==> src/rtl/serial_subtractor_pkg.sv <==
// Shared arithmetic definitions: the sequencing states for the serial
// arithmetic blocks and the counter-width helper.
package arith_pkg;

  typedef enum logic [1:0] {
    IDLE  = 2'd0,
    SHIFT = 2'd1,
    DONE  = 2'd2
  } state_t;

  // Bits needed to count 0..w-1; never narrower than one bit.
  function automatic int cnt_width(input int w);
    return (w <= 2) ? 1 : $clog2(w);
  endfunction

endpackage

==> src/rtl/serial_subtractor_if.sv <==
// Start/done handshake and operand/result bus for serial_subtractor.
// SERIAL_SUBTRACTOR_OVF_EN adds the signed-overflow flag ovf.
interface serial_subtractor_if #(parameter int WIDTH = 4);

  logic             start;
  logic [WIDTH-1:0] a;
  logic [WIDTH-1:0] b;
  logic             busy;
  logic             done;
  logic [WIDTH-1:0] diff;
  logic             bout;
`ifdef SERIAL_SUBTRACTOR_OVF_EN
  logic             ovf;

  modport master (output start, a, b, input busy, done, diff, bout, ovf);
  modport slave  (input start, a, b, output busy, done, diff, bout, ovf);
`else
  modport master (output start, a, b, input busy, done, diff, bout);
  modport slave  (input start, a, b, output busy, done, diff, bout);
`endif

endinterface

==> src/rtl/serial_subtractor_full_subtractor.sv <==
// Combinational 1-bit full-subtractor cell: x - y - bin.
module full_subtractor (
  input  logic x,
  input  logic y,
  input  logic bin,
  output logic d,
  output logic bo
);

  assign d  = x ^ y ^ bin;
  assign bo = (~x & y) | (~(x ^ y) & bin);

endmodule

==> src/rtl/serial_subtractor.sv <==
// Bit-serial LSB-first subtractor, diff = a - b over WIDTH cycles.
// SERIAL_SUBTRACTOR_OVF_EN adds a signed two's-complement overflow flag.
module serial_subtractor
  import arith_pkg::*;
#(
  parameter int WIDTH = 4
) (
  input  logic                clk,
  input  logic                rst_n,
  serial_subtractor_if.slave  bus
);

  localparam int CW = cnt_width(WIDTH);

  state_t           state_reg, state_next;
  logic [WIDTH-1:0] a_sh_reg, b_sh_reg, res_reg, diff_reg;
  logic             br_reg, bout_reg;
  logic [CW-1:0]    cnt_reg;
  logic             d_bit, bo_bit, last_bit;
  logic [WIDTH-1:0] res_next;

`ifdef SERIAL_SUBTRACTOR_OVF_EN
  logic a_msb_reg, b_msb_reg, ovf_reg;
`endif

  full_subtractor u_fs (
    .x   (a_sh_reg[0]),
    .y   (b_sh_reg[0]),
    .bin (br_reg),
    .d   (d_bit),
    .bo  (bo_bit)
  );

  assign last_bit = (cnt_reg == CW'(WIDTH - 1));
  assign res_next = {d_bit, res_reg[WIDTH-1:1]};

  always_comb begin
    state_next = state_reg;
    case (state_reg)
      IDLE:    if (bus.start) state_next = SHIFT;
      SHIFT:   if (last_bit)  state_next = DONE;
      DONE:    state_next = IDLE;
      default: state_next = IDLE;
    endcase
  end

  always_ff @(posedge clk or negedge rst_n) begin
    if (!rst_n) state_reg <= IDLE;
    else        state_reg <= state_next;
  end

  always_ff @(posedge clk or negedge rst_n) begin
    if (!rst_n) begin
      a_sh_reg  <= '0;
      b_sh_reg  <= '0;
      res_reg   <= '0;
      diff_reg  <= '0;
      br_reg    <= 1'b0;
      bout_reg  <= 1'b0;
      cnt_reg   <= '0;
`ifdef SERIAL_SUBTRACTOR_OVF_EN
      a_msb_reg <= 1'b0;
      b_msb_reg <= 1'b0;
      ovf_reg   <= 1'b0;
`endif
    end else begin
      case (state_reg)
        IDLE: begin
          if (bus.start) begin
            a_sh_reg  <= bus.a;
            b_sh_reg  <= bus.b;
            res_reg   <= '0;
            br_reg    <= 1'b0;
            cnt_reg   <= '0;
`ifdef SERIAL_SUBTRACTOR_OVF_EN
            a_msb_reg <= bus.a[WIDTH-1];
            b_msb_reg <= bus.b[WIDTH-1];
`endif
          end
        end
        SHIFT: begin
          a_sh_reg <= a_sh_reg >> 1;
          b_sh_reg <= b_sh_reg >> 1;
          res_reg  <= res_next;
          br_reg   <= bo_bit;
          cnt_reg  <= cnt_reg + 1'b1;
          // The final bit is folded in directly so diff is ready as DONE starts.
          if (last_bit) begin
            diff_reg <= res_next;
            bout_reg <= bo_bit;
`ifdef SERIAL_SUBTRACTOR_OVF_EN
            ovf_reg  <= (a_msb_reg != b_msb_reg) && (d_bit != a_msb_reg);
`endif
          end
        end
        default: ;
      endcase
    end
  end

  assign bus.busy = (state_reg == SHIFT);
  assign bus.done = (state_reg == DONE);
  assign bus.diff = diff_reg;
  assign bus.bout = bout_reg;
`ifdef SERIAL_SUBTRACTOR_OVF_EN
  assign bus.ovf  = ovf_reg;
`endif

endmodule
==> src/flat_wrapper.sv <==
// flat-port wrapper written by rule: the top's interface ports become plain ports
module serial_subtractor_flat import arith_pkg::*;
#(
  parameter int WIDTH = 4
)
  (clk, rst_n, bus_start, bus_a, bus_b, bus_busy, bus_done, bus_diff, bus_bout);
  serial_subtractor_if #(.WIDTH(WIDTH)) bus_i ();
  input  logic clk;
  input  logic rst_n;
  input wire logic [$bits(bus_i.start)-1:0] bus_start;
  input wire logic [$bits(bus_i.a)-1:0] bus_a;
  input wire logic [$bits(bus_i.b)-1:0] bus_b;
  output wire logic [$bits(bus_i.busy)-1:0] bus_busy;
  output wire logic [$bits(bus_i.done)-1:0] bus_done;
  output wire logic [$bits(bus_i.diff)-1:0] bus_diff;
  output wire logic [$bits(bus_i.bout)-1:0] bus_bout;
  assign bus_i.start = bus_start;
  assign bus_i.a = bus_a;
  assign bus_i.b = bus_b;
  assign bus_busy = bus_i.busy;
  assign bus_done = bus_i.done;
  assign bus_diff = bus_i.diff;
  assign bus_bout = bus_i.bout;
  serial_subtractor #(.WIDTH(WIDTH)) u_core (.clk(clk), .rst_n(rst_n), .bus(bus_i));
endmodule
==> config.mk <==
export PLATFORM = asap7
export DESIGN_NAME = serial_subtractor_flat
export DESIGN_NICKNAME = d
export VERILOG_FILES = /design/src/rtl/serial_subtractor_pkg.sv /design/src/rtl/serial_subtractor_if.sv /design/src/rtl/serial_subtractor_full_subtractor.sv /design/src/rtl/serial_subtractor.sv /design/src/flat_wrapper.sv
export SDC_FILE = /design/constraint.sdc
export NUM_CORES = 1
export LEC_CHECK = 0
export BUFFER_PORTS_ARGS = -buffer_cell BUFx2_ASAP7_75t_R
export CORE_ASPECT_RATIO = 1.75
export CORE_UTILIZATION = 45
export CORNER = TC
export DETAILED_ROUTE_END_ITERATION = 16
export GPL_TIMING_DRIVEN = 0
export PLACE_DENSITY = 0.67
export SLEW_MARGIN = 15
export SYNTH_ARGS = -nofsm -noshare
export SYNTH_HDL_FRONTEND = slang
export SYNTH_SLANG_ARGS = --single-unit
==> constraint.sdc <==
# times in ps, capacitances in fF
create_clock -name clk -period 290 [get_ports clk]
set_input_delay 43.5 -clock clk [delete_from_list [all_inputs] [get_ports clk]]
set_output_delay 43.5 -clock clk [all_outputs]
set_load 2 [all_outputs]
# Yosys cells after proc, flatten, opt, wreduce, memory -nomap -nowiden
# Cells that the tools add are included.
# totals
latchBits	0
n_memories	0
ramBits	0
reg_bits	22
out_inout_bits	7
rom_bits	0
inputBits	11
wordCells	39
# op_classes
multipliers	0
eq_ne	5
bitwise	7
shift	0
muxes	13
magnitude_cmp	0
n_reduce_logical	5
add_sub_neg	1
div_mod_pow	0
# op_table
operator	n
case mux 4 bit (2 select lines)	3
two-way mux 4 bit	3
case mux 2 bit (2 select lines)	2
two-way mux 2 bit	3
AND reduction 2 bit	3
equality test 2 bit, second input constant	2
adder 2 x 1 -> 2 bit, second input constant	1
bitwise AND 1 bit	2
equality test 2 x 1 -> 1 bit, second input constant	1
zero test 2 bit	1
inequality test 2 x 1 -> 1 bit, second input constant	1
inequality test 2 bit, second input constant	1
inverter 1 bit	2
case mux 1 bit (2 select lines)	1
nonzero test 2 bit	1
XOR 1 bit	2
two-way mux 1 bit	1
bitwise OR 1 bit	1

# Longest topological paths before layout
# Gate-level depths: netlist of the first run.
# depth
ltp_word	5
depth_mapped	5
depth_no_buf	4

# Modules after synthesis
# A second synthesis of the first run with hierarchy kept.
# unflattened
hier_cells	92
area_unflattened_um2	14.361
# by_module_without_submodules
module	seq_area_each_um2	area_per_inst_um2	n_inst	cells_each
serial_subtractor	7.961	14.011	1	89
full_subtractor	0.000	0.350	1	3

# Worst setup path after synthesis of the first run
# No wires, ideal clock.
# synth_timing
path_type	register to register
startpoint	register u_core.b_sh_reg[0]
endpoint	register u_core.diff_reg[3] (netlist: u_core.bus.diff[3])
slack_ps	92.4
stages_incl_launch_ff	5
arrival_time_ps	178.6
period_less_slack_ps	197.6
n_path_buf	0
t_required_ps	270.9
setup_ps	19.1
path_cell_list	DFFASRHQNx1 > INVx1 > FAx1 > AND4x1 > AO21x1
# synth_via
elab_chain_cells	2
# synth_rtl
element	line_no	rtl
start, declared	serial_subtractor.sv:16	logic [WIDTH-1:0] a_sh_reg, b_sh_reg, res_reg, diff_reg;
start signal, assigned	serial_subtractor.sv:71	b_sh_reg <= bus.b;
start signal, assigned	serial_subtractor.sv:83	b_sh_reg <= b_sh_reg >> 1;
XOR 1 bit (2 in series)	serial_subtractor_full_subtractor.sv:10	assign d = x ^ y ^ bin;
via u_core.d_bit	serial_subtractor.sv:19	logic d_bit, bo_bit, last_bit;
end signal, assigned	serial_subtractor.sv:89	diff_reg <= res_next;
end, declared	serial_subtractor.sv:16	
# The timed path passes the listed nets, and every way through them passes these cells.
# A chain may end at the register's enable or synchronous reset.

# Final worst setup path of the first run
# layout_timing
startpoint	register u_core.state_reg[0]
endpoint	output bus_done
# layout_via
elab_chain_cells	1
# layout_rtl
element	line_no	rtl
start, declared	serial_subtractor.sv:15	state_t state_reg, state_next;
start signal, assigned	serial_subtractor.sv:49	else state_reg <= state_next;
equality test 2 bit	serial_subtractor.sv:102	assign bus.done = (state_reg == DONE);
end, declared	flat_wrapper.sv:14	output wire logic [$bits(bus_i.done)-1:0] bus_done;
# No other way between the ends.

==> flow_metrics.env, run 1 <==
export IMPL_clk_root_buffer_cell="BUFx2"
export IMPL_drive_gt1_frac=0.2553
export IMPL_rows=28
export IMPL_firstDrtPassIters=2
export IMPL_slew_violations=0
export IMPL_power_leakage_uw=0.01172
export IMPL_place_gp_congestion=0.5278
export IMPL_synth_avg_cell_area_um2=0.1582
export IMPL_path_clk_slew_ps=38
export IMPL_ys_flop_type="DFFASRHQNx1"
export IMPL_path_max_fanout=10
export IMPL_fin_worst_skew_ps=5.783
export IMPL_synth_top_area_share=0.5032
export IMPL_synth_largest_area_cell="DFFASRHQNx1"
export IMPL_rsz0062_at_grt="no"
export IMPL_final_core_util=0.5971
export IMPL_clock_latency_ps=48
export IMPL_die_x_um=6.481
export IMPL_slowest_stage="DFFASRHQNx1"
export IMPL_dieArea_um2=63.79
export IMPL_route_detailed_drc=0
export IMPL_antenna_cells=0
export IMPL_fmax_mhz=3681
export IMPL_htreeDepth=1
export IMPL_fin_setup_tns_ps=0
export IMPL_drt_iter0_drc=27
export IMPL_nNetsFinal=154
export IMPL_core_area_um2=33.48
export IMPL_maxCapViolCount=0
export IMPL_yosys_top_cells_area="DFFASRHQNx1 50%, AOI211x1 6.6%, INVx1 5.8%"
export IMPL_cp_common_cell="BUFx2"
export IMPL_hold_buffers=0
export IMPL_start_kind="register"
export IMPL_clock_sinks=21
export IMPL_drt_wirelength_per_cell_um=1.467
export IMPL_fin_cells=197
export IMPL_timing_final_crit_share=0.9369
export IMPL_crit_buf_inv=3
export IMPL_grt_pass1_vias=1096
export IMPL_relSlewSlack=0.7121
export IMPL_irDropWorstVdd_v=0.006141
export IMPL_netlist_area_um2=15.82
export IMPL_path_cells="BUFx12f, BUFx2, AND2x2, BUFx2"
export IMPL_finalSetupViolCount=0
export IMPL_grt_overflow=0
export IMPL_critPathTopFamily="buffers and inverters"
export IMPL_crit_required_ps=247
export IMPL_powerDensity_nw_per_um2=22060
export IMPL_postCtsSetupBuffers=0
export IMPL_arrival_ps=228
export IMPL_synth_async_reset_ratio=1.000
export IMPL_grt_pass1_wl_um=489
export IMPL_final_hold_viol_count=0
export IMPL_pin_count=18
export IMPL_yosysWarnings=1
export IMPL_dp_cells=193
export IMPL_vias=1099
export IMPL_cts_buffer_depth=2
export IMPL_crit_type="reg2out"
export IMPL_endpoint_kind="primary output"
export IMPL_initial_utilization=0.4725
export IMPL_min_period_ps=271.7
export IMPL_layout_common_cells="22 x BUFx2, 21 x INVx1, 21 x DFFASRHQNx1, 21 x TIEHIx1, 8 x AND3x1"
export IMPL_cts_resized=0
export IMPL_fp_dieH_um=9.842
export IMPL_io_buffers=17
export IMPL_cts_buffers=3
export IMPL_antenna_left=0
export IMPL_hold_path_class="in2async"
export IMPL_via_per_inst=5.579
export IMPL_wirelength_um=289
export IMPL_ys_seq_area_frac=0.5032
export IMPL_hpwl_um=227.7
export IMPL_cts_tree="done"
export IMPL_synth_seq_cells=21
export IMPL_grt_use_total=0.05968
export IMPL_synthCells=100
export IMPL_worst_pin_slew_ps=92.14
export IMPL_status="completed"
export IMPL_cpPeakStageDelay_ps=73
export IMPL_yosysUniqueCellTypes=25
export IMPL_layout_commonest_cell="BUFx2"
export IMPL_synthToLayoutAreaGrowth_pct=26.36
export IMPL_grt_max_degree=22
-- cell usage after synthesis (2+ instances only) --
| master | instances |
|---|---|
| OA21x2 | 2 |
| AND4x1 | 5 |
| AO22x1 | 4 |
| BUFx2 | 2 |
| AO32x1 | 7 |
| INVx1 | 21 |
| AND2x2 | 2 |
| AOI211x1 | 6 |
| AND3x1 | 8 |
| AOI21x1 | 4 |
| AO21x1 | 3 |
| DFFASRHQNx1 | 21 |
| OAI22x1 | 3 |
-- stage by stage --
step / total power (µW) / setup WS, ps / hold slack (ps) / cell area [µm²]
6_report: 441.0 / 18.31 / 1.636 / 19.99
5_1_grt: 458.0 / 8.207 / 1.513 / 19.99
4_1_cts: 443.1 / 18.02 / 1.992 / 19.99
3_5_place_dp: 393.8 / 75.85 / 58.48 / 19.57
3_3_place_gp: 388.9 / 74.69 / 57.35 / 19.57
2_1_floorplan: 351.6 / 92.35 / 22.34 / 16.69
-- worst paths after layout --
path                                                      start                              to  slack [ps]  cells past startpoint
worst min-delay path                                      rst_n   u_core.res_reg[2]$_DFFE_PN0P_           2                      1
worst max register to register   u_core.b_sh_reg[0]$_DFFE_PN0P_  u_core.bus.diff[3]$_DFFE_PN0P_          72                      4
max in group asynchronous                                 rst_n       u_core.br_reg$_DFFE_PN0P_         263                      1
worst max-delay path            u_core.state_reg[0]$_DFFE_PN0P_                        bus_done          18                      4
min in group clk                                       bus_a[0]  u_core.a_sh_reg[0]$_DFFE_PN0P_          27                      4
worst min register to register   u_core.bus.diff[1]$_DFFE_PN0P_  u_core.bus.diff[1]$_DFFE_PN0P_          55                      1
-- cells by family after synthesis --
logic type                 count (synthesis)  share of synthesized area
AOI/OAI and AO/OA                         30                     0.2479
adders and majority gates                  1                    0.01290
buffers and inverters                     27                     0.1097
DFF                                       21                     0.5032
other                                      1                   0.002765
and+or+nand+nor                           20                     0.1235
-- power by group --
part	total [µW]	leakage (µW)	internal (µW)	switching [µW]
clock	51.1	0.000512	25.1	25.9
sequential	176	0.00360	141	35.0
combinational	214	0.00760	97.7	116
total	441	0.0117	264	177
-- layout make-up --
cell class                      count  area, µm²
Tap cell                           56      1.633
Inverter                           23      1.181
Tie cell                           21     0.9185
Multi-Input combinational cell     51      6.080
Buffer                              4     0.5540
Sequential cell                    21      7.961
Fill cell                         196      13.49
Clock buffer                        4     0.4228
Timing Repair Buffer               17      1.239
-- per-layer routing --
layer	up-vias	GRT usage	wire [µm]
M6	0	0	0
M5	0	0.02311	8
M4	8	0.01983	26
M3	79	0.1361	161
M2	604	0.1084	92
M1	408	-	-
M7	-	0	0
-- worst register-to-register path: stages (launching register included) --
cell and delay (ps):
DFFASRHQNx1 70, INVx1 23, FAx1 58, AND4x1 37
AO21x1 17
No activity file was read; power rests on OpenSTA's default activity.
==> run 2: changes to the inputs <==
- CORE_ASPECT_RATIO: 1.75 -> unset
- CORE_UTILIZATION: 45 -> 58
- CTS_BUF_LIST: unset -> BUFx8_ASAP7_75t_R BUFx16f_ASAP7_75t_R
- PLACE_DENSITY: 0.67 -> 0.82
==> run 2 against run 1 <==
Effect of this change:
- final area down 1.8%
- final cell count down 9.1%
- clock power up 23%
- via count down 1.7%
- core utilization up 14 points
- worst hold slack better by 7.6 ps
- fmax up 2.8%
- sequential power about the same
- clock-buffer cell count down 1
- critical path depth unchanged
==> flow_metrics.env, run 2 (synthesis gave the netlist of run 1 again) <==
export IMPL_slew_violations=0
export IMPL_place_gp_congestion=0.4701
export IMPL_cts_buffer_depth=2
export IMPL_final_area_um2=19.62
export IMPL_p_clk_frac=0.139
export IMPL_htreeDepth=1
export IMPL_wirelength_um=266
export IMPL_r2r_cells=4
export IMPL_antenna_left=0
export IMPL_grt_overflow=0
export IMPL_finalSetupViolCount=0
export IMPL_comb_power_share=0.468
export IMPL_fin_worst_skew_ps=1.606
export IMPL_dpl_cell_area_um2=19.04
export IMPL_cts_buffers=3
export IMPL_die_x_um=7.222
export IMPL_power_leakage_uw=0.01197
export IMPL_grt_pass1_wl_um=460
export IMPL_hold_buffers=0
export IMPL_layout_common_cells="21 x INVx1, 21 x DFFASRHQNx1, 21 x TIEHIx1, 19 x BUFx2, 8 x AND3x1"
export IMPL_crit_required_ps=247
export IMPL_initial_utilization=0.5948
export IMPL_path_cells="BUFx12f, BUFx2, AND2x2, BUFx2"
export IMPL_clock_sinks=21
export IMPL_route_detailed_drc=0
export IMPL_via_per_inst=6.034
export IMPL_slowest_stage="DFFASRHQNx1"
export IMPL_fmax_mhz=3783
export IMPL_maxCapViolCount=0
export IMPL_drt_wirelength_per_cell_um=1.486
export IMPL_powerDensity_nw_per_um2=23030
export IMPL_p_int_uw=276.1
export IMPL_start_kind="register"
export IMPL_path_clk_slew_ps=15
export IMPL_drive_gt1_frac=0.2553
export IMPL_final_hold_viol_count=0
export IMPL_switching_power_uw=175.7
export IMPL_irDropWorstVdd_v=0.01098
export IMPL_wl_m3_um=143
export IMPL_r2r_end="u_core.bus.diff[3]$_DFFE_PN0P_"
export IMPL_synthToLayoutAreaGrowth_pct=24.06
export IMPL_vias=1080
export IMPL_wl_m2_um=90
export IMPL_reg2reg_slack_ps=78
export IMPL_fin_setup_tns_ps=0
export IMPL_arrival_ps=221
export IMPL_antenna_cells=0
export IMPL_grt_use_total=0.06830
export IMPL_rsz0062_at_grt="no"
export IMPL_fp_dieH_um=7.222
export IMPL_postCtsSetupBuffers=0
export IMPL_timing_final_crit_share=0.9116
export IMPL_pin_count=18
export IMPL_path_max_fanout=10
export IMPL_firstDrtPassIters=3
export IMPL_core_area_um2=26.59
export IMPL_min_period_ps=264.4
export IMPL_power_share_sequential=0.393
export IMPL_regToRegStartpoint="u_core.b_sh_reg[0]$_DFFE_PN0P_"
export IMPL_hold_path_class="in2async"
export IMPL_grt_pass1_vias=1102
export IMPL_dieArea_um2=52.16
export IMPL_grt_max_degree=22
export IMPL_cp_common_cell="BUFx2"
export IMPL_cpPeakStageDelay_ps=68
export IMPL_clock_latency_ps=44
export IMPL_switching_share=0.3888
export IMPL_rows=19
export IMPL_worst_pin_slew_ps=90.11
export IMPL_m4WireLength_um=20
export IMPL_critPathTopFamily="buffers and inverters"
export IMPL_nNetsFinal=154
export IMPL_clk_root_buffer_cell="BUFx8"
export IMPL_hpwl_um=205.1
export IMPL_status="completed"
export IMPL_drt_iter0_drc=38
export IMPL_relSlewSlack=0.7184
export IMPL_fill_cells=129
export IMPL_io_buffers=17
export IMPL_endpoint_kind="primary output"
export IMPL_crit_type="reg2out"
export IMPL_crit_buf_inv=3
export IMPL_cts_tree="done"
export IMPL_cts_resized=0
[run 2: changes by cell type in the layout (fill, tap and decap cells not counted)]
cell / before / now
BUFx10: 1 / 0
BUFx2: 22 / 19
BUFx8: 0 / 3
INVx2: 0 / 1
[run 2: metrics by stage]
step                      setup slack (ps)    util  total power, µW  hold slack [ps]  cells
final                                25.64  0.7379            451.9            9.242    179
after floorplan                      92.35       -            351.6            22.34    120
after global routing                 20.61  0.7379            468.8            11.13    179
after detailed placement             75.51  0.7160            391.7            58.24    175
after global placement               77.24  0.7160            385.5            56.71    175
after CTS                            25.85  0.7379            454.1            11.00    179
[run 2: per-layer routing]
metal | share of wire | vias to the layer above | GRT usage
M7 | 0 | - | 0
M3 | 0.54 | 64 | 0.1465
M4 | 0.075 | 17 | 0.01885
M6 | 0 | 0 | 0
M2 | 0.34 | 591 | 0.1424
M5 | 0.041 | 0 | 0.02515
M1 | - | 408 | -
[run 2: worst max path at each step]
stage / slack, ps / endpoint / depth (start not counted) / start
floorplan: 92 / u_core.bus.diff[3]$_DFFE_PN0P_ / 4 / u_core.b_sh_reg[0]$_DFFE_PN0P_
global placement: 77 / bus_done / 4 / u_core.state_reg[0]$_DFFE_PN0P_
detailed placement: 76 / bus_done / 4 / u_core.state_reg[0]$_DFFE_PN0P_
CTS: 26 / bus_done / 4 / u_core.state_reg[0]$_DFFE_PN0P_
global route: 21 / bus_done / 4 / u_core.state_reg[0]$_DFFE_PN0P_
finish: 26 / bus_done / 4 / u_core.state_reg[0]$_DFFE_PN0P_
[run 2: cell type report]
cell class              instances  area (µm²)  area share
repair buffers                 17       1.239     0.06315
tie cells                      21      0.9185     0.04681
multi-input cells              51       6.080      0.3098
plain buffers                   4      0.5540     0.02823
clock buffers                   3      0.5249     0.02675
flip-flops and latches         21       7.961      0.4056
inverters                      23       1.181     0.06018
clock inverters                 1     0.05832    0.002972
well taps                      38       1.108     0.05646
[run 2: power by group through the flow]
stage | registers, µW | clock network (µW) | logic [µW]
after detailed placement | 180 | 0 | 212
after floorplan | 174 | 0 | 177
after CTS | 178 | 63.4 | 213
final | 177 | 62.8 | 212
after global placement | 178 | 0 | 208
after global routing | 180 | 66.1 | 223
